<file path="src/rtl/int2frac_if.sv">
// Request/result bundle for the decimal-fraction to binary-fraction converter.
// The master drives the operands and start; the slave returns the result and status.
interface int2frac_if #(
    parameter int unsigned ITER  = 16,
    parameter int unsigned DEC_W = 32
);
    logic             int2frac_start;
    logic [DEC_W-1:0] frac_digits;
    logic [3:0]       frac_len;
    logic [ITER-1:0]  frac_part;
    logic             int2frac_done;
    logic             int2frac_busy;
    logic             int2frac_err;

    modport master (
        output int2frac_start,
        output frac_digits,
        output frac_len,
        input  frac_part,
        input  int2frac_done,
        input  int2frac_busy,
        input  int2frac_err
    );

    modport slave (
        input  int2frac_start,
        input  frac_digits,
        input  frac_len,
        output frac_part,
        output int2frac_done,
        output int2frac_busy,
        output int2frac_err
    );
endinterface

</file>
<file path="src/rtl/int2frac.sv">
// Decimal fraction digits -> 16-bit binary fraction. Scales to a 10^9 fixed-point value,
// extracts bits by repeated doubling against 10^9, then rounds half up with saturation.
module int2frac #(
    parameter int unsigned ITER  = 16,
    parameter int unsigned DEC_W = 32
) (
    input logic        clk,
    input logic        rst,
    int2frac_if.slave  cvt
);

    localparam int unsigned CntW    = $clog2(ITER);
    localparam logic [30:0] Billion = 31'd1_000_000_000;

    typedef enum logic [1:0] {StIdle, StScale, StConv, StRound} state_e;

    state_e          state_q, state_d;
    logic [30:0]     acc_q, acc_d;
    logic [3:0]      cnt_q, cnt_d;
    logic [CntW-1:0] bit_q, bit_d;
    logic [ITER-1:0] res_q, res_d;
    logic [ITER-1:0] frac_q, frac_d;
    logic            done_q, done_d;
    logic            err_q, err_d;

    logic [30:0]      twice;
    logic             twice_ge;
    logic [DEC_W-1:0] limit;
    logic             illegal;

    // Upper bound (exclusive) of digits for a given count; lengths above 9 are
    // rejected separately, so their entry here is never relied upon.
    always_comb begin
        unique case (cvt.frac_len)
            4'd0:    limit = DEC_W'(32'd1);
            4'd1:    limit = DEC_W'(32'd10);
            4'd2:    limit = DEC_W'(32'd100);
            4'd3:    limit = DEC_W'(32'd1_000);
            4'd4:    limit = DEC_W'(32'd10_000);
            4'd5:    limit = DEC_W'(32'd100_000);
            4'd6:    limit = DEC_W'(32'd1_000_000);
            4'd7:    limit = DEC_W'(32'd10_000_000);
            4'd8:    limit = DEC_W'(32'd100_000_000);
            4'd9:    limit = DEC_W'(32'd1_000_000_000);
            default: limit = '0;
        endcase
    end

    assign illegal  = (cvt.frac_len > 4'd9) || (cvt.frac_digits >= limit);
    // acc < 10^9 < 2^30 after scaling, so the doubling never overflows 31 bits.
    assign twice    = {acc_q[29:0], 1'b0};
    assign twice_ge = (twice >= Billion);

    always_comb begin
        state_d = state_q;
        acc_d   = acc_q;
        cnt_d   = cnt_q;
        bit_d   = bit_q;
        res_d   = res_q;
        frac_d  = frac_q;
        done_d  = 1'b0;
        err_d   = err_q;

        unique case (state_q)
            StIdle: begin
                if (cvt.int2frac_start) begin
                    err_d = 1'b0;
                    if (illegal) begin
                        frac_d = '0;
                        err_d  = 1'b1;
                        done_d = 1'b1;
                    end else begin
                        acc_d   = cvt.frac_digits[30:0];
                        cnt_d   = cvt.frac_len;
                        bit_d   = '0;
                        res_d   = '0;
                        state_d = (cvt.frac_len == 4'd9) ? StConv : StScale;
                    end
                end
            end

            StScale: begin
                acc_d = (acc_q << 3) + (acc_q << 1);
                cnt_d = cnt_q + 4'd1;
                if (cnt_q + 4'd1 == 4'd9) begin
                    state_d = StConv;
                end
            end

            StConv: begin
                if (twice_ge) begin
                    res_d = {res_q[ITER-2:0], 1'b1};
                    acc_d = twice - Billion;
                end else begin
                    res_d = {res_q[ITER-2:0], 1'b0};
                    acc_d = twice;
                end
                bit_d = bit_q + CntW'(1);
                if (bit_q == CntW'(ITER - 1)) begin
                    state_d = StRound;
                end
            end

            StRound: begin
                // Round half up, but never wrap an all-ones result back to zero.
                if (twice_ge && !(&res_q)) begin
                    frac_d = res_q + ITER'(1);
                end else begin
                    frac_d = res_q;
                end
                done_d  = 1'b1;
                err_d   = 1'b0;
                state_d = StIdle;
            end

            default: state_d = StIdle;
        endcase
    end

    always_ff @(posedge clk or posedge rst) begin
        if (rst) begin
            state_q <= StIdle;
            acc_q   <= '0;
            cnt_q   <= '0;
            bit_q   <= '0;
            res_q   <= '0;
            frac_q  <= '0;
            done_q  <= 1'b0;
            err_q   <= 1'b0;
        end else begin
            state_q <= state_d;
            acc_q   <= acc_d;
            cnt_q   <= cnt_d;
            bit_q   <= bit_d;
            res_q   <= res_d;
            frac_q  <= frac_d;
            done_q  <= done_d;
            err_q   <= err_d;
        end
    end

    assign cvt.frac_part     = frac_q;
    assign cvt.int2frac_done = done_q;
    assign cvt.int2frac_err  = err_q;
    assign cvt.int2frac_busy = (state_q != StIdle);

endmodule
</file>
<file path="src/flat_wrapper.sv">
// flat-port wrapper written by rule: the top's interface ports become plain ports
module int2frac_flat 
#(
    parameter int unsigned ITER  = 16,
    parameter int unsigned DEC_W = 32
)
  (clk, rst, cvt_int2frac_start, cvt_frac_digits, cvt_frac_len, cvt_frac_part, cvt_int2frac_done, cvt_int2frac_busy, cvt_int2frac_err);
  int2frac_if #(.ITER(ITER), .DEC_W(DEC_W)) cvt_i ();
  input logic clk;
  input logic rst;
  input wire logic [$bits(cvt_i.int2frac_start)-1:0] cvt_int2frac_start;
  input wire logic [$bits(cvt_i.frac_digits)-1:0] cvt_frac_digits;
  input wire logic [$bits(cvt_i.frac_len)-1:0] cvt_frac_len;
  output wire logic [$bits(cvt_i.frac_part)-1:0] cvt_frac_part;
  output wire logic [$bits(cvt_i.int2frac_done)-1:0] cvt_int2frac_done;
  output wire logic [$bits(cvt_i.int2frac_busy)-1:0] cvt_int2frac_busy;
  output wire logic [$bits(cvt_i.int2frac_err)-1:0] cvt_int2frac_err;
  assign cvt_i.int2frac_start = cvt_int2frac_start;
  assign cvt_i.frac_digits = cvt_frac_digits;
  assign cvt_i.frac_len = cvt_frac_len;
  assign cvt_frac_part = cvt_i.frac_part;
  assign cvt_int2frac_done = cvt_i.int2frac_done;
  assign cvt_int2frac_busy = cvt_i.int2frac_busy;
  assign cvt_int2frac_err = cvt_i.int2frac_err;
  int2frac #(.ITER(ITER), .DEC_W(DEC_W)) u_core (.clk(clk), .rst(rst), .cvt(cvt_i));
endmodule
</file>
<file path="config.mk">
export PLATFORM = ihp-sg13g2
export DESIGN_NAME = int2frac_flat
export DESIGN_NICKNAME = d
export VERILOG_FILES = /design/src/rtl/int2frac_if.sv /design/src/rtl/int2frac.sv /design/src/flat_wrapper.sv
export SDC_FILE = /design/constraint.sdc
export NUM_CORES = 1
export LEC_CHECK = 0
export ABC_AREA = 1
export BUFFER_PORTS_ARGS = -buffer_cell sg13g2_buf_1
export CORE_MARGIN = 25
export CORE_UTILIZATION = 35
export DETAILED_ROUTE_END_ITERATION = 8
export MAX_ROUTING_LAYER = Metal4
export SYNTH_ARGS = -nofsm -noshare
export SYNTH_HDL_FRONTEND = slang
export SYNTH_SLANG_ARGS = --single-unit
</file>
<file path="constraint.sdc">
create_clock -name clk -period 4.2 [get_ports clk]
set_input_delay 0.21 -clock clk [delete_from_list [all_inputs] [get_ports clk]]
set_output_delay 0.21 -clock clk [all_outputs]
set_load 0.1 [all_outputs]
</file>
# Word-level counts from Yosys, hierarchy flattened
# Memories as Yosys holds them, arrays and structs flattened.
# Cells that the tools add are included.
op_classes:
  n_addsub: 5
  reduce_logical: 16
  mux: 29
  eq_ne: 11
  n_lt_le_gt_ge: 3
ops:
  columns: ["operator", "count"]
  rows:
  - ["30-bit 2-to-1 mux", 3]
  - ["30-bit case mux with 3 select lines", 1]
  - ["16-bit 2-to-1 mux", 5]
  - ["16-bit case mux with 2 select lines", 2]
  - ["32-bit greater-or-equal comparator", 1]
  - ["31-bit by 30-bit greater-or-equal comparator with 1-bit output (second input constant)", 1]
  - ["30-bit adder", 1]
  - ["30-bit subtractor (second input constant)", 1]
  - ["16-bit by 1-bit adder with 16-bit output (second input constant)", 1]
  - ["4-bit 2-to-1 mux", 4]
  - ["4-bit case mux with 2 select lines", 2]
  - ["16-bit AND reduction", 1]
  - ["4-bit equality test (second input constant)", 3]
  - ["3-bit AND reduction", 4]
  - ["2-bit 2-to-1 mux", 5]
  - ["4-bit by 1-bit adder with 4-bit output (second input constant)", 2]
  - ["2-bit case mux with 4 select lines", 1]
  - ["2-bit nonzero test", 4]
  - ["2-bit by 1-bit != test with 1-bit output (second input constant)", 3]
  - ["2-bit equality test (second input constant)", 2]
  - ["4-bit > comparator (second input constant)", 1]
  - ["1-bit 2-to-1 mux", 4]
  - ["2-bit != test (second input constant)", 2]
  - ["1-bit case mux with 2 select lines", 2]
  - ["other kinds (8)", 8]
totals:
  mem_count: 1
  output_inout_bits: 19
  elab_cells: 73
  reg_bits: 74
  mem_bits_ro: 480
mem_list:
  columns: ["name", "depth", "width", "read_ports", "rd_clocked_by_memory_dff", "wr", "line_no", "source"]
  rows:
  - ["(no name shown)", 16, 30, 1, 0, 0, "int2frac.sv:34", "unique case (cvt.frac_len)"]

# Logic depth before layout (Yosys ltp)
# Gate-level depths: netlist of run 1.
# An unclocked memory read counts as a cell.
depth:
  ltp_word: 6
  mapped_depth: 30
  depth_no_buf: 28

# Worst setup path before layout of run 1
# Ideal clock, no wire load.
synth_timing:
  path_kind: "flip-flop to flip-flop"
  from: "register u_core.acc_q[2]"
  to: "register u_core.acc_q[29]"
  arrival_time_ns: 2.057
  path_buffers: 0
  synth_period_minus_slack_ns: 2.177
  stages_incl_launch_ff: 27
  path_slack_ns: 2.023
  cell_sequence: "dfrbpq_1 -> nand2_2 -> o21ai_1 -> nand2_2 -> nand3_1 -> nand3_1 -> nand2_2 -> nand3_1 -> nand2_2 -> nand3_1 -> nand2_2 -> nand3_1 -> nand2_2 -> nand3_1 -> nand2_2 -> nand3_1 -> nand2_2 -> nand3_1 -> nand2_2 -> nand3_1 -> nand2_2 -> nand2_2 -> nand2_2 -> nand2_2 -> nand3_1 -> nand3_1 -> a21oi_2"
synth_via:
  elab_chain_cells: 3
synth_rtl:
  columns: ["item", "line_no", "source"]
  rows:
  - ["start, declared", "int2frac.sv:18", "logic [30:0] acc_q, acc_d;"]
  - ["start signal, assigned", "int2frac.sv:123", "acc_q <= '0;"]
  - ["start signal, assigned", "int2frac.sv:132", "acc_q <= acc_d;"]
  - ["30-bit subtractor or 31-bit by 30-bit greater-or-equal comparator with 1-bit output (tied branches)", "int2frac.sv:93, int2frac.sv:52", null]
  - ["30-bit 2-to-1 mux", "int2frac.sv:91", "if (twice_ge) begin"]
  - ["30-bit case mux with 3 select lines *", "int2frac.sv:64", "unique case (state_q)"]
# Mark *: on every way between the ends. The rest lies on a longest branch, timed or not.
# A chain may end at the register's enable or synchronous reset.

# Final worst setup path of run 1
layout_timing:
  from: "input port cvt_frac_len[2]"
  to: "register u_core.acc_q[25]"
layout_via:
  elab_chain_cells: 5
layout_rtl:
  columns: ["item", "line_no", "source"]
  rows:
  - ["start, declared", "flat_wrapper.sv:13", "input wire logic [$bits(cvt_i.frac_len)-1:0] cvt_frac_len;"]
  - ["memory 16 x 30 bit", null, null]
  - ["32-bit greater-or-equal comparator", "int2frac.sv:49", "assign illegal = (cvt.frac_len > 4'd9) || (cvt.frac_digits >= limit);"]
  - ["1-bit logical OR *", "int2frac.sv:49", null]
  - ["2-bit != test (no line) *", null, null]
  - ["3-bit AND reduction (no line) *", null, null]
# Marked as above.

==> impl_metrics.csv, run 1 <==
group,metric,value,unit
sta,drv_fanout,1,
routing,wl_metal2,12800,um
sta,finalCritPeriodShare,66.5,%
logic_synthesis,synthTopCellsByArea,"dfrbpq_1, nand2_1, o21ai_1, inv_1, a21oi_1",
floorplanning,rows,45,
finish,nets,1037,
routing,drt_iter0_drc,320,
pwr,ir_drop,6.58,mV
sta,hold_viol_final,0,
routing,vias,6077,
sta,period_needed,2.79,ns
placed_design,dp_cells,979,
finish,diodes,0,
routing,vias_per_cell,6.06,
global_routing,antenna_found_initial,0,
placed_design,placed_area,0.0110,mm2
clock_tree,clockBufferDepth,2,
sta,report.final.slew_viol_count,0,
finish,postLayoutCellArea,0.0118,mm2
routing,wl_metal4,713,um
critical_path,cpMostUsedCell,"nand2_1",
critical_path,max_stage_delay,0.22,ns
logic_synthesis,avgSynthCellArea,11.7,um2
finish,synthToLayoutAreaGrowth,9.85,%
logic_synthesis,synth.most_common_cell,"nand2_1",
critical_path,critPathRequiredTime,4.37,ns
sta,timing.fmax,358,MHz
global_routing,first_global_vias,6104,
clock_tree,cts_tree,"built",
sta,skew,0.0114,ns
routing,drc_errors,0,
critical_path,crit_family,"simple AND/OR/NAND/NOR gates",
clock_tree,postCtsSetupRepairBufs,0,
logic_synthesis,synthDistinctLibCells,35,
logic_synthesis,synth_nets,961,
logic_synthesis,ys_seq_elements,74,
sta,grt_setup_unrepaired,"false",
clock_tree,clkSinkCount,74,
sta,max_slew.worst_pin.slew,0.456,ns
clock_tree,hold_buffers,0,
global_routing,grt_pass1_wl,38200,um
placed_design,gp_congestion,0.615,
logic_synthesis,synth_top_area_share,33.7,%
global_routing,track_usage,8.83,%
logic_synthesis,ys.flop_type,"dfrbpq_1",
critical_path,path_cells,"buf_1 -> nor2_1 -> nand2_2 -> nor2_2 -> inv_1 -> o21ai_1 -> nor2_1 -> a21oi_1 -> nand3_1 -> nor4_1 -> nand3b_1 -> nand3_1 -> nand2_1 -> nand2_1 -> nand2_1 -> nand2_1 -> inv_2 -> nand2_1 -> buf_1 -> buf_1 -> buf_1 -> a21oi_1 -> a22oi_1",
critical_path,path_buf_inv,6,
floorplanning,coreArea,0.0297,mm2
clock_tree,cts_buffers,17,
routing,antenna_left,0,
pwr,power_density,383,mW/mm2
critical_path,path_class,"in2reg",
routing,wl,24300,um
critical_path,cp.arrival,2.96,ns
sta,setup_viol,0,
floorplanning,die_x,225,um
sta,slew_headroom,81.8,%
floorplanning,initial_core_util,36.2,%
floorplanning,n_tap_cell,0,
logic_synthesis,ys_seq_area_share,33.7,%
logic_synthesis,synthTopCellsByCount,"nand2_1, inv_1, o21ai_1, nor2_1, a21oi_1",
logic_synthesis,synthCells,922,
floorplanning,die-area,0.0508,mm2
hold_path,hp-class,"in2reg",
global_routing,grt_start_max_net_pins,17,
clock_tree,cts_resized,0,
critical_path,worst_setup_path_end_kind,"flip-flop",
clock_tree,cts_root_buffer,"buf_8",
clock_tree,htree_levels,4,
logic_synthesis,yosysWarningCount,1,
placed_design,place.detailed.hpwl,19700,um
finish,drive_gt1_share,6.59,%
run_status,violations,"fanout limit",
placed_design,portBuffers,57,
floorplanning,io_pins,58,
floorplanning,die_h,225,um
clock_tree,clock_latency,0.30,ns
critical_path,cp_max_fo,8,
routing,wire_per_inst,24.2,um
logic_synthesis,syn_area,0.0108,mm2
finish,final_util,39.8,%
run_status,outcome,"complete, but fails checks",
critical_path,startpoint_type,"primary input",
run,drv_cap,0,
sta,fin_tns_setup,0,ns
pwr,leakage,1.16,uW
critical_path,slowest_stage,"nor2_2",
logic_synthesis,yosys.area.top_type,"dfrbpq_1",
routing,dr.pass1.iters,4,
finish,fin_cells,1002,
clock_tree,path_clk_slew,0.03,ns
routing,wl_metal3,10700,um
global_routing,overflow,0,
## registers in the layout, indices dropped and copies added, names as in the netlist
name and cells:
u_core.acc_q 30, u_core.bit_q 4, u_core.cnt_q 4, u_core.cvt.frac_part 16, u_core.cvt.int2frac_done 1, u_core.cvt.int2frac_err 1, u_core.res_q 16, u_core.state_q 2
## final timing paths
check / startpoint / to / slack, ns / cells past startpoint
worst max register to register: u_core.acc_q[8]$_DFFE_PP0P_ / u_core.cvt.frac_part[6]$_DFFE_PP0P_ / 1.50 / 26
max in group asynchronous: rst / u_core.acc_q[7]$_DFFE_PP0P_ / 3.20 / 5
worst min-delay path: cvt_frac_digits[0] / u_core.acc_q[0]$_DFFE_PP0P_ / 0.13 / 3
worst min register to register: u_core.cvt.frac_part[13]$_DFFE_PP0P_ / u_core.cvt.frac_part[13]$_DFFE_PP0P_ / 0.29 / 2
worst max-delay path: cvt_frac_len[2] / u_core.acc_q[25]$_DFFE_PP0P_ / 1.41 / 23
min in group asynchronous: rst / u_core.res_q[14]$_DFFE_PP0P_ / 0.24 / 2
## power by group
group | internal (uW) | switching (uW)
clock | 574 | 249
sequential | 1390 | 194
combinational | 679 | 1440
## worst reg2reg max path: stages (launching register included)
cell and delay [ns]:
dfrbpq_1 0.28, inv_4 0.08, nand2_2 0.06, nand2_2 0.07
nand2_2 0.05, nor2_1 0.05, nand3b_1 0.17, nand2_2 0.08
nand2_2 0.07, nand2_2 0.05, nand3_1 0.10, nand3_1 0.09
nand3_1 0.16, nand2_1 0.09, nand4_1 0.16, nand2_2 0.15
inv_4 0.09, a21o_1 0.17, nor2_2 0.08, inv_1 0.06
nor2_2 0.09, inv_1 0.05, nor2_2 0.07, inv_1 0.05
nor2_2 0.06, o21ai_1 0.08, o21ai_1 0.09
## layout by cell type (no fill, tap or decap), types with 2 or more instances in the layout
| master | netlist | routed |
|---|---|---|
| nand2_1 | 173 | 173 |
| inv_1 | 138 | 144 |
| buf_1 | 24 | 98 |
| o21ai_1 | 92 | 92 |
| nor2_1 | 83 | 83 |
| a21oi_1 | 75 | 75 |
| dfrbpq_1 | 74 | 74 |
| nand3_1 | 73 | 73 |
| a22oi_1 | 26 | 26 |
| nand2_2 | 25 | 25 |
| nand2b_1 | 20 | 20 |
| buf_16 | 0 | 16 |
| a21o_1 | 12 | 12 |
| nand3b_1 | 11 | 11 |
| nor2b_1 | 11 | 11 |
| nor3_1 | 10 | 10 |
| nor2_2 | 9 | 9 |
| nand4_1 | 8 | 8 |
| xnor2_1 | 7 | 7 |
| inv_2 | 6 | 6 |
| a221oi_1 | 5 | 5 |
| and2_1 | 4 | 4 |
| nor4_1 | 3 | 3 |
| nand2b_2 | 3 | 3 |
| or2_1 | 2 | 2 |
| xor2_1 | 2 | 2 |
| inv_4 | 2 | 2 |
| a21oi_2 | 2 | 2 |
## cells by family (layout without fill, tap and decap cells)
logic type             Yosys count  count (layout)  synth area share, %
flip-flops                      74              74                 33.7
AO/OA/AOI/OAI                  212             212                 19.1
buffers and inverters          188             268                 11.8
XOR/XNOR                         9               9                 1.21
multiplexers                     1               1                0.169
AND/OR/NAND/NOR                438             438                 34.0
## through the flow
stage | setup slack, ns | power (uW) | hold WS, ns
after floorplan | 2.02 | 3280 | 0.264
after global placement | 1.25 | 3660 | 0.278
after detailed placement | 1.16 | 3690 | 0.287
after CTS | 1.45 | 4520 | 0.108
after global routing | 1.13 | 4840 | 0.131
final | 1.41 | 4530 | 0.127
## area by class of cell
type,instances,area (um2)
clock buffer,17,749
timing repair buffer,98,711
clock inverter,6,32.7
sequential,74,3630
inverter,147,835
fill,1967,17900
multi-input combinational,660,5860
## routing by layer
layer | vias to the layer above | global-route usage [%] | part of all wire (%)
Metal1 | 3201 | - | -
Metal5 | - | - | 0
Metal3 | 110 | 10.3 | 44
Metal2 | 2766 | 15.6 | 53
Metal4 | 0 | 0.128 | 2.9
(Power assumes the default switching activity.)
==> inputs of run 2 (changes only) <==
==> constraint.sdc (replaced) <==
create_clock -name clk -period 2.8 [get_ports clk]
set_input_delay 0.14 -clock clk [delete_from_list [all_inputs] [get_ports clk]]
set_output_delay 0.14 -clock clk [all_outputs]
set_load 0.1 [all_outputs]
==> impl_metrics.csv, run 2 (synthesis results as in run 1) <==
group,metric,value,unit
finish,seqCellArea,0.00363,mm2
run_status,violations,"fanout limit",
pwr,p_comb_share,46.8,%
sta,slew_headroom,82.5,%
finish,top_register,"u_core.acc_q",
critical_path,path_class,"reg2reg",
pwr,ir_drop,16.0,mV
global_routing,first_global_vias,6083,
critical_path,max_stage_delay,0.22,ns
critical_path,r2r_start,"u_core.acc_q[9]$_DFFE_PP0P_",
routing,dr.pass1.iters,4,
placed_design,dp_cells,984,
global_routing,antenna_found_initial,0,
sta,skew,0.00632,ns
floorplanning,die_x,225,um
clock_tree,path_clk_slew,0.03,ns
hold_path,min_from,"cvt_frac_digits[0]",
routing,antenna_left,0,
sta,finalCritPeriodShare,89.9,%
placed_design,place.detailed.hpwl,19700,um
pwr,power_frac_seq,35.2,%
floorplanning,die-area,0.0508,mm2
clock_tree,clockBufferDepth,2,
global_routing,grt_start_max_net_pins,17,
finish,drive_gt1_share,7.34,%
sta,worst_slack,0.282,ns
placed_design,portBuffers,57,
routing,wl,24000,um
critical_path,critPathRequiredTime,2.97,ns
sta,period_needed,2.52,ns
pwr,netSwitchingPower,2790,uW
global_routing,grt_pass1_wl,38000,um
finish,synthToLayoutAreaGrowth,10.4,%
placed_design,dp_slack,0.0224,ns
floorplanning,coreArea,0.0297,mm2
floorplanning,die_h,225,um
hold_path,hp-class,"in2reg",
floorplanning,rows,45,
critical_path,worst_setup_path_end_kind,"flip-flop",
routing,vias,6095,
sta,setup_viol,0,
clock_tree,cts_buffers,17,
global_routing,overflow,0,
clock_tree,hold_buffers,0,
critical_path,startpoint_type,"flip-flop",
sta,report.final.slew_viol_count,0,
sta,drv_fanout,1,
critical_path,cp.arrival,2.68,ns
finish,fillers,1957,
floorplanning,n_tap_cell,0,
finish,largest_reg_flops,30,
sta,max_slew.worst_pin.slew,0.438,ns
run_status,outcome,"complete, but fails checks",
clock_tree,cts_root_buffer,"buf_8",
finish,multiInputGateArea,0.00586,mm2
placed_design,gp_congestion,0.637,
critical_path,cpMostUsedCell,"nand2_2",
critical_path,cp_max_fo,6,
critical_path,startpoint,"u_core.acc_q[9]$_DFFE_PP0P_",
finish,final_cell_mix,"nand2_1, inv_1, buf_1",
pwr,total_power,6790,uW
pwr,p_int,3990,uW
pwr,switching_share,41.2,%
routing,drt_iter0_drc,318,
pwr,leakage,1.16,uW
sta,timing.fmax,397,MHz
floorplanning,io_pins,58,
clock_tree,cts_tree,"built",
sta,whs,0.0627,ns
critical_path,path_buf_inv,4,
routing,vias_per_cell,6.05,
pwr,clockPowerShare,18.0,%
routing,wire_per_inst,23.8,um
clock_tree,clock_latency,0.29,ns
finish,fin_cells,1008,
critical_path,crit_family,"simple AND/OR/NAND/NOR gates",
pwr,power_density,571,mW/mm2
clock_tree,clkSinkCount,74,
run,drv_cap,0,
global_routing,track_usage,8.71,%
floorplanning,initial_core_util,36.2,%
clock_tree,htree_levels,4,
sta,hold_viol_final,0,
finish,final_common_cell,"nand2_1",
critical_path,slowest_stage,"dfrbpq_1",
routing,drc_errors,0,
finish,nets,1043,
finish,diodes,0,
[run 2: changes by cell type in the layout (fill, tap and decap cells not counted), sizes merged]
cell	change
buf	+6
[run 2: metal layers]
layer | GRT usage [%] | share of wire (%) | wire length [um] | up-vias
Metal4 | 0.0257 | 4.1 | 978 | 0
Metal1 | - | - | - | 3220
Metal3 | 10.4 | 45 | 10700 | 143
Metal5 | - | 0 | 0 | -
Metal2 | 15.3 | 51 | 12300 | 2732
[run 2: metrics by stage]
step	setup TNS, ns	util, %	area (um2)
3_5_place_dp	0	37.3	11100
3_3_place_gp	0	37.3	11100
6_report	0	40.0	11900
2_1_floorplan	0	-	10800
5_1_grt	-0.0131	40.0	11900
4_1_cts	0	39.9	11900
[run 2: timing repair]
action / in CTS / in global routing
setup endpoints to repair: 0 / 2
setup buffers: 0 / 1
gates resized for setup: 0 / 1
endpoints found under the hold margin: 0 / 0
[run 2: final timing paths]
kind,to,slack (ns),depth (start not counted)
max,u_core.cvt.frac_part[11]$_DFFE_PP0P_,0.28,26
min,u_core.acc_q[0]$_DFFE_PP0P_,0.06,3
min in group asynchronous,u_core.cvt.frac_part[15]$_DFFE_PP0P_,0.20,2
min reg2reg,u_core.bit_q[2]$_DFFE_PP0P_,0.29,2
max in group asynchronous,u_core.acc_q[8]$_DFFE_PP0P_,1.86,5
max reg2reg,u_core.cvt.frac_part[11]$_DFFE_PP0P_,0.28,26
[run 2: power by group through the flow]
| stage | clock network (uW) | registers [uW] | logic, uW |
|---|---|---|---|
| CTS | 1230 | 2390 | 3170 |
| global placement | 0 | 2400 | 3130 |
| floorplan | 0 | 2510 | 2420 |
| global route | 1280 | 2440 | 3560 |
| detailed placement | 0 | 2400 | 3160 |
| finish | 1220 | 2390 | 3180 |
[run 2: layout make-up]
| type | instances | area share, % |
|---|---|---|
| inverter | 147 | 7.03 |
| multi-input combinational | 660 | 49.4 |
| timing repair buffer | 104 | 6.51 |
| clock inverter | 6 | 0.275 |
| sequential | 74 | 30.5 |
| clock buffer | 17 | 6.31 |
[run 2: worst reg2reg max path, stage delays in order (launching register included)]
cell and delay, ns:
dfrbpq_1 0.22, inv_2 0.08, nand2_2 0.06, nand2_2 0.07
nand2_2 0.04, nor2_1 0.05, nand3b_1 0.17, nand2_2 0.08
nand2_2 0.06, nand2_2 0.04, nand3_1 0.09, nand3_1 0.08
nand3_1 0.16, nand2_1 0.09, nand4_1 0.15, nand2_2 0.12
inv_4 0.07, a21o_1 0.16, nor2_2 0.11, inv_2 0.05
nor3_2 0.11, inv_2 0.06, nor2_2 0.07, nand2_2 0.05
nand2_1 0.04, nand3_1 0.07, o21ai_1 0.05
